[src/rtl/rf_pkg.sv]
// ---------------------------------------------------------------------------
// rf_pkg
// Shared definitions for the register-file writeback path.
//   XLEN       : register data width
//   AW         : register address width (32 architectural registers)
//   NUM_WB_SRC : number of writeback sources (ALU = 0, LSU = 1)
//   wb_req_t   : one writeback request {addr, data}
//   rr_pick    : 2-way round-robin grant selection
// ---------------------------------------------------------------------------
package rf_pkg;

  localparam int XLEN       = 32;
  localparam int AW         = 5;
  localparam int NUM_WB_SRC = 2;

  typedef struct packed {
    logic [AW-1:0]   addr;
    logic [XLEN-1:0] data;
  } wb_req_t;

  // last_src is the index of the source that won the previous transfer.
  // Under contention the other source wins, so reset value 1 lets source 0
  // win the first contention.
  function automatic logic [NUM_WB_SRC-1:0] rr_pick(
    input logic [NUM_WB_SRC-1:0] req,
    input logic                  last_src
  );
    logic [NUM_WB_SRC-1:0] gnt;
    gnt = '0;
    case (req)
      2'b01:   gnt = 2'b01;
      2'b10:   gnt = 2'b10;
      2'b11:   gnt = last_src ? 2'b01 : 2'b10;
      default: gnt = '0;
    endcase
    return gnt;
  endfunction

endpackage

[src/rtl/rr_arb2.sv]
// ---------------------------------------------------------------------------
// rr_arb2
// Two-way round-robin arbiter with a last-grant flop.
//   clk      : clock
//   rst_n    : asynchronous active-low reset
//   req_i    : request vector, bit n = source n valid
//   hold_i   : suppresses all grants
//   grant_o  : one-hot (or zero) grant, combinational from req_i/hold_i/state
// A grant is only ever raised for a requesting source, so any nonzero grant
// is a completed transfer and advances the round-robin pointer.
// ---------------------------------------------------------------------------
module rr_arb2
  import rf_pkg::*;
(
  input  logic                  clk,
  input  logic                  rst_n,
  input  logic [NUM_WB_SRC-1:0] req_i,
  input  logic                  hold_i,
  output logic [NUM_WB_SRC-1:0] grant_o
);

  logic last_grant_q;
  logic last_grant_d;

  always_comb begin
    grant_o = '0;
    if (!hold_i) begin
      grant_o = rr_pick(req_i, last_grant_q);
    end
  end

  always_comb begin
    last_grant_d = last_grant_q;
    if (|grant_o) begin
      last_grant_d = grant_o[1];
    end
  end

  always_ff @(posedge clk or negedge rst_n) begin
    if (!rst_n) begin
      last_grant_q <= 1'b1;
    end else begin
      last_grant_q <= last_grant_d;
    end
  end

endmodule

[src/rtl/rf_wb_arbiter.sv]
// ---------------------------------------------------------------------------
// rf_wb_arbiter
// Merges the ALU and LSU writeback streams onto the register file's single
// write port through a one-entry stage, and exposes the staged entry for
// read-port bypass.
//   clk, rst_n                       : clock, asynchronous active-low reset
//   wb0_valid/ready/addr/data        : ALU writeback (source 0)
//   wb1_valid/ready/addr/data        : LSU writeback (source 1)
//   rf_hold                          : freezes register-file writes
//   wr_en/wr_addr/wr_data            : register-file write port
//   fwd_addr1/fwd_addr2              : read addresses presented to the RF
//   fwd_hit1/fwd_hit2/fwd_data       : bypass of the staged write
// ---------------------------------------------------------------------------
module rf_wb_arbiter #(
  parameter int XLEN = rf_pkg::XLEN,
  parameter int AW   = rf_pkg::AW
) (
  input  logic            clk,
  input  logic            rst_n,
  input  logic            wb0_valid,
  output logic            wb0_ready,
  input  logic [AW-1:0]   wb0_addr,
  input  logic [XLEN-1:0] wb0_data,
  input  logic            wb1_valid,
  output logic            wb1_ready,
  input  logic [AW-1:0]   wb1_addr,
  input  logic [XLEN-1:0] wb1_data,
  input  logic            rf_hold,
  output logic            wr_en,
  output logic [AW-1:0]   wr_addr,
  output logic [XLEN-1:0] wr_data,
  input  logic [AW-1:0]   fwd_addr1,
  input  logic [AW-1:0]   fwd_addr2,
  output logic            fwd_hit1,
  output logic            fwd_hit2,
  output logic [XLEN-1:0] fwd_data
);

  import rf_pkg::*;

  logic [NUM_WB_SRC-1:0] req;
  logic [NUM_WB_SRC-1:0] grant;
  logic                  xfer;
  logic [AW-1:0]         sel_addr;
  logic [XLEN-1:0]       sel_data;

  logic                  stg_valid_q, stg_valid_d;
  logic [AW-1:0]         stg_addr_q,  stg_addr_d;
  logic [XLEN-1:0]       stg_data_q,  stg_data_d;

  assign req = {wb1_valid, wb0_valid};

  rr_arb2 u_arb (
    .clk     (clk),
    .rst_n   (rst_n),
    .req_i   (req),
    .hold_i  (rf_hold),
    .grant_o (grant)
  );

  assign wb0_ready = grant[0];
  assign wb1_ready = grant[1];
  assign xfer      = |grant;

  // Grant is one-hot, so a simple 2:1 mux on grant[1] selects the winner.
  assign sel_addr = grant[1] ? wb1_addr : wb0_addr;
  assign sel_data = grant[1] ? wb1_data : wb0_data;

  // While held the stage is frozen; otherwise it takes the accepted request
  // or empties. x0 writes are accepted but never become valid. Address/data
  // are only refreshed for real writes, so the bypass data path only ever
  // shows something that was actually destined for the register file.
  always_comb begin
    stg_valid_d = stg_valid_q;
    stg_addr_d  = stg_addr_q;
    stg_data_d  = stg_data_q;
    if (!rf_hold) begin
      stg_valid_d = xfer && (sel_addr != '0);
      if (stg_valid_d) begin
        stg_addr_d = sel_addr;
        stg_data_d = sel_data;
      end
    end
  end

  always_ff @(posedge clk or negedge rst_n) begin
    if (!rst_n) begin
      stg_valid_q <= 1'b0;
      stg_addr_q  <= '0;
      stg_data_q  <= '0;
    end else begin
      stg_valid_q <= stg_valid_d;
      stg_addr_q  <= stg_addr_d;
      stg_data_q  <= stg_data_d;
    end
  end

  assign wr_en   = stg_valid_q && !rf_hold;
  assign wr_addr = stg_addr_q;
  assign wr_data = stg_data_q;

  // Bypass stays live during hold so readers still see the pending value.
  assign fwd_hit1 = stg_valid_q && (stg_addr_q == fwd_addr1);
  assign fwd_hit2 = stg_valid_q && (stg_addr_q == fwd_addr2);
  assign fwd_data = stg_data_q;

endmodule

[config.mk]
export PLATFORM = ihp-sg13g2
export DESIGN_NAME = rf_wb_arbiter
export DESIGN_NICKNAME = d
export VERILOG_FILES = /design/src/rtl/rf_pkg.sv /design/src/rtl/rr_arb2.sv /design/src/rtl/rf_wb_arbiter.sv
export SDC_FILE = /design/constraint.sdc
export NUM_CORES = 1
export LEC_CHECK = 0
export BUFFER_PORTS_ARGS = -buffer_cell sg13g2_buf_1
export CORE_ASPECT_RATIO = 1.25
export CORE_MARGIN = 24
export CORE_UTILIZATION = 49
export DETAILED_ROUTE_END_ITERATION = 12
export PLACE_DENSITY_LB_ADDON = 0.15
export SYNTH_ARGS = -nofsm -noshare
export SYNTH_HDL_FRONTEND = slang
export SYNTH_SLANG_ARGS = --single-unit
[constraint.sdc]
create_clock -name clk -period 1.5 [get_ports clk]
set_input_delay 0.15 -clock clk [delete_from_list [all_inputs] [get_ports clk]]
set_output_delay 0.15 -clock clk [all_outputs]
set_load 0.05 [all_outputs]
[ihp-sg13g2_excerpts/config.mk]
# Some lines of ihp-sg13g2/config.mk
# A value set with ?= is a default, which the design's own settings replace.
export DONT_USE_CELLS += \
sg13g2_lgcp_1 \
sg13g2_sighold \
sg13g2_slgcp_1 \
sg13g2_dfrbp_2
export MIN_ROUTING_LAYER    ?= Metal2
export MAX_ROUTING_LAYER    ?= Metal5
[ihp-sg13g2_excerpts/tech.lef]
# Some lines of ihp-sg13g2/lef/sg13g2_tech.lef
LAYER Metal2
  TYPE ROUTING ;
  DIRECTION VERTICAL ;
  PITCH 0.48 ;
  WIDTH 0.20 ;
END Metal2
LAYER Metal3
  TYPE ROUTING ;
  DIRECTION HORIZONTAL ;
  PITCH 0.42 ;
  WIDTH 0.20 ;
END Metal3
LAYER Metal4
  TYPE ROUTING ;
  DIRECTION VERTICAL ;
  PITCH 0.48 ;
  WIDTH 0.20 ;
END Metal4
LAYER Metal5
  TYPE ROUTING ;
  DIRECTION HORIZONTAL ;
  PITCH 0.42 ;
  WIDTH 0.20 ;
END Metal5
# Some lines of ihp-sg13g2/lef/sg13g2_stdcell.lef
SITE CoreSite
  CLASS CORE ;
  SIZE 0.48 BY 3.78 ;
END CoreSite
[ihp-sg13g2_excerpts/setRC.tcl]
# Some lines of ihp-sg13g2/setRC.tcl
# kohm/um and pF/um, for estimates until the routed wires are extracted.
set_layer_rc -layer Metal2 -resistance 2.53519E-03 -capacitance 1.69121E-04
set_layer_rc -layer Metal3 -resistance 1.54329E-03 -capacitance 1.82832E-04
set_layer_rc -layer Metal4 -resistance 6.31424E-04 -capacitance 1.66454E-04
set_layer_rc -layer Metal5 -resistance 6.84051E-04 -capacitance 8.57431E-05
set_wire_rc -signal -resistance 2.07259E-03 -capacitance 1.73072E-04
set_wire_rc -clock -resistance 2.48603E-03 -capacitance 1.44812E-04
[ihp-sg13g2_excerpts/cells.lib]
/* An excerpt, not the whole library; the values are those that the flow read. Cells: for some kinds
   of gate, the type with the most total area after synthesis of the first run. It also covers part
   of the worst setup path after synthesis of the first run. Delay tables are given for some arcs of
   that path. Where several tables fit an arc's edges, the slowest sets its delay; tables that set
   no delay on this path are left out. The other tables are samples, cut to their first index
   points. Everything else is left out. */
/* ihp-sg13g2/lib/sg13g2_stdcell_typ_1p20V_25C.lib */
library (sg13g2_stdcell_typ_1p20V_25C) {
  delay_model : table_lookup;
  capacitive_load_unit (1,pf);
  leakage_power_unit : "1pW";
  time_unit : "1ns";
  voltage_unit : "1V";
  input_threshold_pct_fall : 50;
  input_threshold_pct_rise : 50;
  nom_temperature : 25;
  nom_voltage : 1.2;
  output_threshold_pct_fall : 50;
  output_threshold_pct_rise : 50;
  slew_lower_threshold_pct_fall : 20;
  slew_lower_threshold_pct_rise : 20;
  slew_upper_threshold_pct_fall : 80;
  slew_upper_threshold_pct_rise : 80;
  operating_conditions (sg13g2_stdcell_typ_1p20V_25C) {
    process : 1;
    temperature : 25;
    voltage : 1.2;
  }
  power_lut_template (POWER_7x7ds1) {
    variable_1 : input_transition_time;
    variable_2 : total_output_net_capacitance;
  }
  lu_table_template (TIMING_DELAY_7x7ds1) {
    variable_1 : input_net_transition;
    variable_2 : total_output_net_capacitance;
  }
  power_lut_template (passive_POWER_7x1ds1) {
    variable_1 : input_transition_time;
  }
  cell (sg13g2_buf_1) {
    area : 7.2576;
    cell_leakage_power : 110.317;
    pin (X) {
      direction : "output";
      function : "A";
    }
    pin (A) {
      direction : "input";
      capacitance : 0.00226339;
    }
  }
  cell (sg13g2_dfrbpq_1) {
    area : 48.9888;
    cell_leakage_power : 510.516;
    pin (Q) {
      direction : "output";
      function : "IQ";
    }
    pin (CLK) {
      direction : "input";
      capacitance : 0.00276968;
      internal_power () {
        rise_power (passive_POWER_7x1ds1) {
          index_1 ("0.0186, 0.0966");
          values ( \
            "0.0110468, 0.0106605" \
          );
        }
      }
    }
    pin (D) {
      direction : "input";
      capacitance : 0.00141962;
    }
    pin (RESET_B) {
      direction : "input";
      capacitance : 0.00508666;
    }
    ff (IQ,IQN) {
      clear : "RESET_B'";
      clocked_on : "CLK";
      next_state : "D";
    }
  }
  cell (sg13g2_mux2_1) {
    area : 18.144;
    cell_leakage_power : 246.339;
    pin (X) {
      direction : "output";
      function : "(!S*A0)+(S*A1)";
      internal_power () {
        related_pin : "S";
        rise_power (POWER_7x7ds1) {
          index_1 ("0.0186, 0.0966, 0.174");
          index_2 ("0.001, 0.0234, 0.039");
          values ( \
            "0.00907677, 0.00945737, 0.00948487", \
            "0.00898543, 0.00934673, 0.00940513", \
            "0.00895423, 0.00924473, 0.00930633" \
          );
        }
      }
    }
    pin (A0) {
      direction : "input";
      capacitance : 0.00278055;
    }
    pin (A1) {
      direction : "input";
      capacitance : 0.00288461;
    }
    pin (S) {
      direction : "input";
      capacitance : 0.00505031;
    }
  }
  cell (sg13g2_nor3_1) {
    area : 9.072;
    pin (Y) {
      direction : "output";
      function : "!(A+B+C)";
      timing () {
        related_pin : "B";
        timing_sense : negative_unate;
        timing_type : combinational;
        cell_rise (TIMING_DELAY_7x7ds1) {
          index_1 ("0.0186, 0.0966, 0.174, 0.3294, 0.6408, 1.263, 2.5074");
          index_2 ("0.001, 0.0234, 0.039, 0.0648, 0.108, 0.18, 0.3");
          values ( \
            "0.0713288, 0.270165, 0.406929, 0.632144, 1.00944, 1.63824, 2.68612", \
            "0.0964829, 0.298894, 0.436026, 0.66196, 1.03993, 1.66866, 2.71678", \
            "0.112423, 0.325133, 0.462346, 0.688677, 1.06671, 1.69619, 2.74478", \
            "0.133441, 0.375226, 0.51581, 0.743072, 1.12124, 1.75103, 2.80035", \
            "0.161297, 0.45986, 0.614888, 0.851935, 1.23404, 1.86441, 2.91316", \
            "0.203621, 0.587076, 0.772111, 1.03961, 1.44614, 2.08793, 3.13766", \
            "0.268895, 0.768212, 1.00489, 1.33168, 1.80298, 2.50073, 3.58586" \
          );
        }
      }
    }
    pin (A) {
      direction : "input";
      capacitance : 0.00301098;
    }
    pin (B) {
      direction : "input";
      capacitance : 0.00302226;
    }
    pin (C) {
      direction : "input";
      capacitance : 0.00289876;
    }
  }
  cell (sg13g2_xnor2_1) {
    area : 14.5152;
    pin (Y) {
      direction : "output";
      function : "!(A^B)";
      timing () {
        related_pin : "A";
        timing_sense : positive_unate;
        timing_type : combinational;
        when : "B";
        cell_rise (TIMING_DELAY_7x7ds1) {
          index_1 ("0.0186, 0.0966, 0.174, 0.3294, 0.6408, 1.263, 2.5074");
          index_2 ("0.001, 0.0234, 0.039, 0.0648, 0.108, 0.18, 0.3");
          values ( \
            "0.0729248, 0.140903, 0.184162, 0.255574, 0.375121, 0.574498, 0.906366", \
            "0.10391, 0.172873, 0.216345, 0.287862, 0.407449, 0.606753, 0.939012", \
            "0.125105, 0.195179, 0.238819, 0.31038, 0.43007, 0.62939, 0.961544", \
            "0.155739, 0.228027, 0.271689, 0.343391, 0.463161, 0.66248, 0.994477", \
            "0.198068, 0.277419, 0.320882, 0.392566, 0.512153, 0.711541, 1.04369", \
            "0.25358, 0.345386, 0.390384, 0.462101, 0.581458, 0.78095, 1.11214", \
            "0.325783, 0.438232, 0.486742, 0.560578, 0.68154, 0.882217, 1.21422" \
          );
        }
      }
    }
    pin (A) {
      direction : "input";
      capacitance : 0.00562179;
    }
    pin (B) {
      direction : "input";
      capacitance : 0.00508831;
    }
  }
}
Cells and area after synthesis of the first run, for the excerpt's cell types:

Cells by type
* dfrbpq_1: count 39, total area 1910.6 µm²
* mux2_1: count 65, total area 1179.4 µm²
* buf_1: count 35, total area 254.0 µm²
* xnor2_1: count 8, total area 116.1 µm²
* nor3_1: count 5, total area 45.4 µm²
* other types (20): count 59, total area 702.1 µm²
* all cells: count 211, total area 4207.6 µm²

Cell delays on the worst setup path before layout of the first run:

OpenSTA, ideal clock, no wires.

* path kind: flip-flop to output port
* launch clock arrival: 0.0000 ns

Arcs
* dfrbpq_1: arc CLK to Q, transitions rise to rise, slew at the input 0.0000 ns, output load 0.0646 pF, arc delay 0.3272 ns
* xnor2_1: arc A to Y, transitions rise to rise, slew at the input 0.2683 ns, output load 0.0031 pF, arc delay 0.1505 ns
* nand4_1: arc C to Y, transitions rise to fall, slew at the input 0.0838 ns, output load 0.0030 pF, arc delay 0.1171 ns
* nor3_1: arc B to Y, transitions fall to rise, slew at the input 0.0808 ns, output load 0.0500 pF, arc delay 0.5264 ns

* arrival time: 1.1212 ns
* required time: 1.3500 ns
* slack: 0.2288 ns

==> metrics.yaml, run 1 <==
start_util: 0.519
antennaDiodeCount: 0
finalCritPeriodShare: 0.894
drc: 0
worst_slew_pin_slew_ns: 0.238
tns_ns: 0
grt_pass1_vias: 2023
rows: 26
cp.arrival_ns: 1.19
drive_above_1_share: 0.0523
clk_pin_slew_ns: 0.04
cts-hold-fix-buffers: 0
min_period_ns: 1.34
place_congestion: 0.597
worst_ep_required_time_ns: 1.35
crit_family: "buffers and inverters"
synth-seq-cells: 39
ir_worst_vdd_mv: 4.35
setup_viol: 0
worstSetupPathType: "flop to output port"
core_um2: 8110
drtIter0Drc: 68
critPathMaxStageDelay_ns: 0.24
fmax_ghz: 0.745
slew_violations: 0
num_vias: 1846
ant_nets: 0
crit_path_cell_trace: "nor2b_2 -> nor2_2 -> buf_1 -> buf_1 -> buf_1"
grt_start_max_net_pins: 9
antenna_found_initial: 0
worstHoldPathType: "input pin to flop"
dieArea_um2: 19800
cts_num_sinks: 39
crit_fanout: 7
nWellTaps: 0
io_buffers: 162
end_kind: "output port"
final_nets: 453
hpwl_mm: 9.62
die_y_um: 152
cts_buffers: 9
wl_per_cell_um: 29.9
synth_nets: 300
totalWireLength_mm: 10.9
maxSlewHeadroom: 0.905
grt_pass1_wl_mm: 15.6
p_leak_nw: 205
root_buffer: "buf_4"
ys_warn_count: 1
start_kind: "flop"
ios: 163
die_w_um: 131
cts_tree: "done"
htree_levels: 3
firstDrtPassIters: 4
post-cts-setup-buffers: 0
p_per_area_nw_per_um2: 639
critPathBufInv: 3
syn-cell-area_um2: 4210
grt_use_total: 0.0738
rsz0062_at_grt: "no"
status: "finished clean"
insertion_delay_ns: 0.22
cts.path.max_buffers: 2
drv_fanout: 0
hold_viol: 0
slowest_stage: "buf_1"
yosys.cell_types.count: 25
gr-total-overflow: 0
syn2layout_area_growth_pct: 24.4
critPathMostFrequentCell: "buf_1"
clock-skew-final_ns: 0.00238
post-route-util: 0.645
cts_resized: 0
synthCells: 211
synth.avg_cell_area_um2: 19.9
cap_violations: 0
via_per_inst: 5.09
ys_seq_area_frac: 0.454
==> cell usage in the layout, fill, tap and decap left out <==
master / Yosys / final
a221oi_1: 2 / 2
xor2_1: 2 / 2
nand2b_2: 1 / 1
nor4_1: 2 / 2
buf_4: 0 / 9
buf_1: 35 / 178
buf_2: 2 / 6
mux2_1: 65 / 65
nor2b_1: 4 / 4
nor2_1: 2 / 2
nor3_1: 5 / 5
o21ai_1: 14 / 14
nor2b_2: 1 / 1
a22oi_1: 1 / 1
xnor2_1: 8 / 8
nor2_2: 2 / 2
dfrbpq_1: 39 / 39
nand2b_1: 2 / 2
a21oi_1: 7 / 7
inv_1: 4 / 5
a21o_1: 2 / 2
nand2_1: 2 / 2
nand3_1: 2 / 2
nand4_1: 2 / 2
==> final cells by class <==
cell class,count,area (um2)
clock buffers,9,131
clock inverters,1,5.44
fillers,429,2880
inverters,4,21.8
multi-input cells,126,1820
flip-flops and latches,39,1910
repair buffers,184,1350
==> kinds of logic after synthesis <==
group                  synth area share
AO/OA/AOI/OAI                    0.0608
XOR/XNOR                         0.0345
buffers and inverters             0.113
flip-flops                        0.454
multiplexers                      0.280
AND/OR/NAND/NOR                  0.0569
==> worst paths after layout <==
check,cells after the start,endpoint,start,slack [ns]
setup / recovery,5,wb1_ready,u_arb.last_grant_q$_DFFE_PN1P_,0.16
hold / removal,3,wr_addr[3]$_DFFE_PN0P_,wb1_addr[3],0.16
setup reg to reg,7,fwd_data[22]$_DFFE_PN0P_,u_arb.last_grant_q$_DFFE_PN1P_,0.26
hold reg to reg,1,fwd_data[24]$_DFFE_PN0P_,fwd_data[24]$_DFFE_PN0P_,0.33
max in group asynchronous,3,fwd_data[17]$_DFFE_PN0P_,rst_n,0.85
min in group asynchronous,1,wr_addr[0]$_DFFE_PN0P_,rst_n,0.24
==> worst reg2reg max path, stage delays in order, from the launching register on <==
cell and delay [ns]:
dfrbpq_1 0.20, nor2b_2 0.06, nor2_2 0.14, nor2_2 0.08, a22oi_1 0.10, buf_2 0.16
buf_1 0.18, mux2_1 0.20
==> sequential cells by signal, indices dropped and copies added, names as in the netlist <==
signal,flops
wr_addr,5
fwd_data,32
u_arb.last_grant_q,1
stg_valid_q,1
==> metrics by stage <==
stage          worst slack, ns  hold WS [ns]  instance area (um2)  power [W]  std cells
2_1_floorplan            0.229         0.247                 4210    0.00269        211
3_3_place_gp             0.177         0.316                 5100    0.00293        353
3_5_place_dp             0.141         0.320                 5100    0.00294        353
4_1_cts                  0.143         0.149                 5230    0.00338        363
5_1_grt                 0.0519         0.157                 5230    0.00349        363
6_report                 0.158         0.157                 5230    0.00335        363
==> where the power goes <==
group          internal (W)  switching [W]
logic              0.000340       0.000849
clock network      0.000221       0.000214
registers           0.00163      0.0000909
==> per-layer routing <==
| layer | GRT usage | wire length, um |
|---|---|---|
| Metal2 | 0.196 | 6280 |
| Metal3 | 0.109 | 4520 |
| Metal4 | 0 | 58 |
| Metal5 | 0 | 0 |
==> synthesized netlist by cell type <==
| library cell | number | share of area |
|---|---|---|
| o21ai_1 | 14 | 0.030 |
| a22oi_1 | 1 | 0.0026 |
| buf_16 | 3 | 0.032 |
| buf_1 | 35 | 0.060 |
| nand2b_1 | 2 | 0.0043 |
| inv_1 | 4 | 0.0052 |
| nand4_1 | 2 | 0.0052 |
| a21o_1 | 2 | 0.0060 |
| mux2_1 | 65 | 0.28 |
| dfrbpq_1 | 39 | 0.45 |
| buf_8 | 2 | 0.011 |
| buf_2 | 2 | 0.0043 |
| a221oi_1 | 2 | 0.0069 |
| nand2_1 | 2 | 0.0034 |
| nor2_1 | 2 | 0.0034 |
| nor2_2 | 2 | 0.0052 |
| nor2b_1 | 4 | 0.0086 |
| nand3_1 | 2 | 0.0043 |
| nor4_1 | 2 | 0.0052 |
| nand2b_2 | 1 | 0.0034 |
| xor2_1 | 2 | 0.0069 |
| nor3_1 | 5 | 0.011 |
| xnor2_1 | 8 | 0.028 |
| nor2b_2 | 1 | 0.0030 |
| a21oi_1 | 7 | 0.015 |
Power figures use the tool's default switching activity.
==> run 2, diff against run 1 <==
--- a/config.mk
+++ b/config.mk
@@ -10,3 +10,3 @@
 export CORE_MARGIN = 24
-export CORE_UTILIZATION = 49
+export CORE_UTILIZATION = 51
 export DETAILED_ROUTE_END_ITERATION = 12
@@ -15,2 +15,3 @@
 export SYNTH_HDL_FRONTEND = slang
+export SYNTH_HIERARCHICAL = 1
 export SYNTH_SLANG_ARGS = --single-unit
--- a/constraint.sdc
+++ b/constraint.sdc
@@ -3,2 +3,2 @@
 set_output_delay 0.15 -clock clk [all_outputs]
-set_load 0.05 [all_outputs]
+set_load 0.02 [all_outputs]
==> metrics.yaml, run 2 <==
grt_use_total: 0.0854
antennaDiodeCount: 0
clock-skew-final_ns: 0.00359
metal3_length_mm: 5.67
htree_levels: 3
grt_pass1_vias: 2883
totalWireLength_mm: 13.3
synth.area.top_cells: "dfrbpq_1, nor2_1, mux2_1"
min_period_ns: 1.33
synth_compound_area_frac: 0.117
hold_viol: 0
antenna_found_initial: 0
grt_pass1_wl_mm: 19.8
worst_ep_required_time_ns: 1.59
drtIter0Drc: 161
finalCritPeriodShare: 0.889
insertion_delay_ns: 0.23
yosys.cell_types.count: 24
die_w_um: 135
nWellTaps: 0
fmax_ghz: 0.750
ios: 163
ys_warn_count: 4
ir_worst_vdd_mv: 4.57
synth-seq-cells: 39
drv_fanout: 0
syn-cell-area_um2: 4860
die_y_um: 157
worst_slew_pin_slew_ns: 0.229
final_common_cell: "buf_1"
postLayoutCellArea_um2: 6070
gr-total-overflow: 0
p_leak_nw: 221
crit_fanout: 8
final_nets: 574
critPathMostFrequentCell: "buf_2"
status: "finished clean"
netlist_top_cells_count: "nor2_1, buf_1, dfrbpq_1"
num_vias: 2637
slowest_stage: "dfrbpq_1"
place_inst: 473
dpl_cell_area_um2: 5920
ant_nets: 0
maxSlewHeadroom: 0.909
hpwl_mm: 11.4
finalPower_w: 0.00335
slew_violations: 0
yosys.area.top_type: "dfrbpq_1"
grt_start_max_net_pins: 9
synth-xor-area-share: 0.0299
crit_path_cell_trace: "inv_1 -> a21oi_2 -> buf_1 -> buf_2 -> buf_2 -> mux2_1 -> nor2_1 -> a221oi_1"
final_cell_mix: "buf_1, nor2_1, dfrbpq_1"
rsz0062_at_grt: "no"
largest_reg_flops: 32
rows: 28
p_per_area_nw_per_um2: 551
ys_seq_area_frac: 0.393
synthCells: 314
finalNonFillerCells: 484
via_per_inst: 5.45
dieArea_um2: 21300
end_kind: "flop"
start_kind: "flop"
cts_num_sinks: 39
tns_ns: 0
start_util: 0.528
cts_tree: "done"
drc: 0
wl_metal4_um: 207
synth_comb_area_leader: "simple AND/OR/NAND/NOR gates"
synth.avg_cell_area_um2: 15.5
cts.path.max_buffers: 2
cts_buffers: 9
io_buffers: 162
cp.arrival_ns: 1.42
setup_viol: 0
clk_pin_slew_ns: 0.04
wl_per_cell_um: 27.5
yosysMostFrequentCell: "nor2_1"
root_buffer: "buf_4"
synth_ff_type: "dfrbpq_1"
yosys.area_share.simple: 0.204
num-fill-cells: 502
drive_above_1_share: 0.0599
place_congestion: 0.565
yosysTopAreaCellShare: 0.393
firstDrtPassIters: 4
wl_metal2_mm: 7.43
worstSetupPathType: "flop to flop"
cap_violations: 0
synth_nets: 403
core_um2: 9200
critPathMaxStageDelay_ns: 0.19
worstHoldPathType: "input pin to asynchronous set/reset pin"
syn2layout_area_growth_pct: 25.0
synthMuxAreaShare: 0.142
[run 2: what timing repair did]
action	CTS	global route
hold buffers	0	0
setup endpoints to repair	0	35
setup buffers	0	1
resized for setup	0	1
[run 2: kinds of logic (layout without fill, tap and decap cells)]
group,after synthesis,count (layout)
AOI/OAI and AO/OA,41,41
xor gates and xnor gates,10,10
buffers and inverters,60,230
DFF,39,39
muxes,38,38
and+or+nand+nor,126,126
[run 2: path summary, 6_finish.rpt]
check | start | endpoint | slack, ns | cells past startpoint
min in group clk | wb1_valid | u_arb/last_grant_q$_DFFE_PN1P_ | 0.21 | 3
min reg2reg | fwd_data[14]$_DFFE_PN0P_ | fwd_data[14]$_DFFE_PN0P_ | 0.34 | 2
min | rst_n | fwd_data[0]$_DFFE_PN0P_ | 0.18 | 1
max reg2reg | u_arb/last_grant_q$_DFFE_PN1P_ | fwd_data[8]$_DFFE_PN0P_ | 0.17 | 8
max | u_arb/last_grant_q$_DFFE_PN1P_ | fwd_data[8]$_DFFE_PN0P_ | 0.17 | 8
max in group asynchronous | rst_n | fwd_data[16]$_DFFE_PN0P_ | 0.85 | 3
[run 2: per-layer routing]
metal,track usage,share of wire,vias to the layer above
Metal3,0.127,0.43,41
Metal4,0,0.016,0
Metal5,0,0,-
Metal2,0.226,0.56,1161
Metal1,-,-,1435
[run 2: critical path: cells and delay by family (launching register included)]
kind / cells / cell delay, ns
buf+inv: 4 / 0.52
compound gates: 2 / 0.22
flops: 1 / 0.19
mux: 1 / 0.19
simple gates: 1 / 0.08
[run 2: final cells by class]
cell class | count | area, um2 | share of cell area
Clock buffer | 9 | 131 | 0.0215
Sequential cell | 39 | 1910 | 0.315
Multi-Input combinational cell | 215 | 2400 | 0.394
Inverter | 4 | 21.8 | 0.00358
Timing Repair Buffer | 216 | 1610 | 0.265
Clock inverter | 1 | 5.44 | 0.000896
[run 2: where the power goes]
group          total (W)  internal, W  switching (W)
Combinational    0.00102     0.000396       0.000627
Sequential       0.00186      0.00170       0.000161
Clock           0.000461     0.000222       0.000239
Total            0.00335      0.00232        0.00103
[run 2: stage by stage]
stage	utilization	worst slack [ns]	hold slack, ns
5_1_grt	0.661	0.0155	0.177
3_3_place_gp	0.644	0.0313	0.317
4_1_cts	0.658	0.0308	0.177
6_report	0.661	0.167	0.180
3_5_place_dp	0.644	-0.0427	0.322
2_1_floorplan	-	0.133	0.247
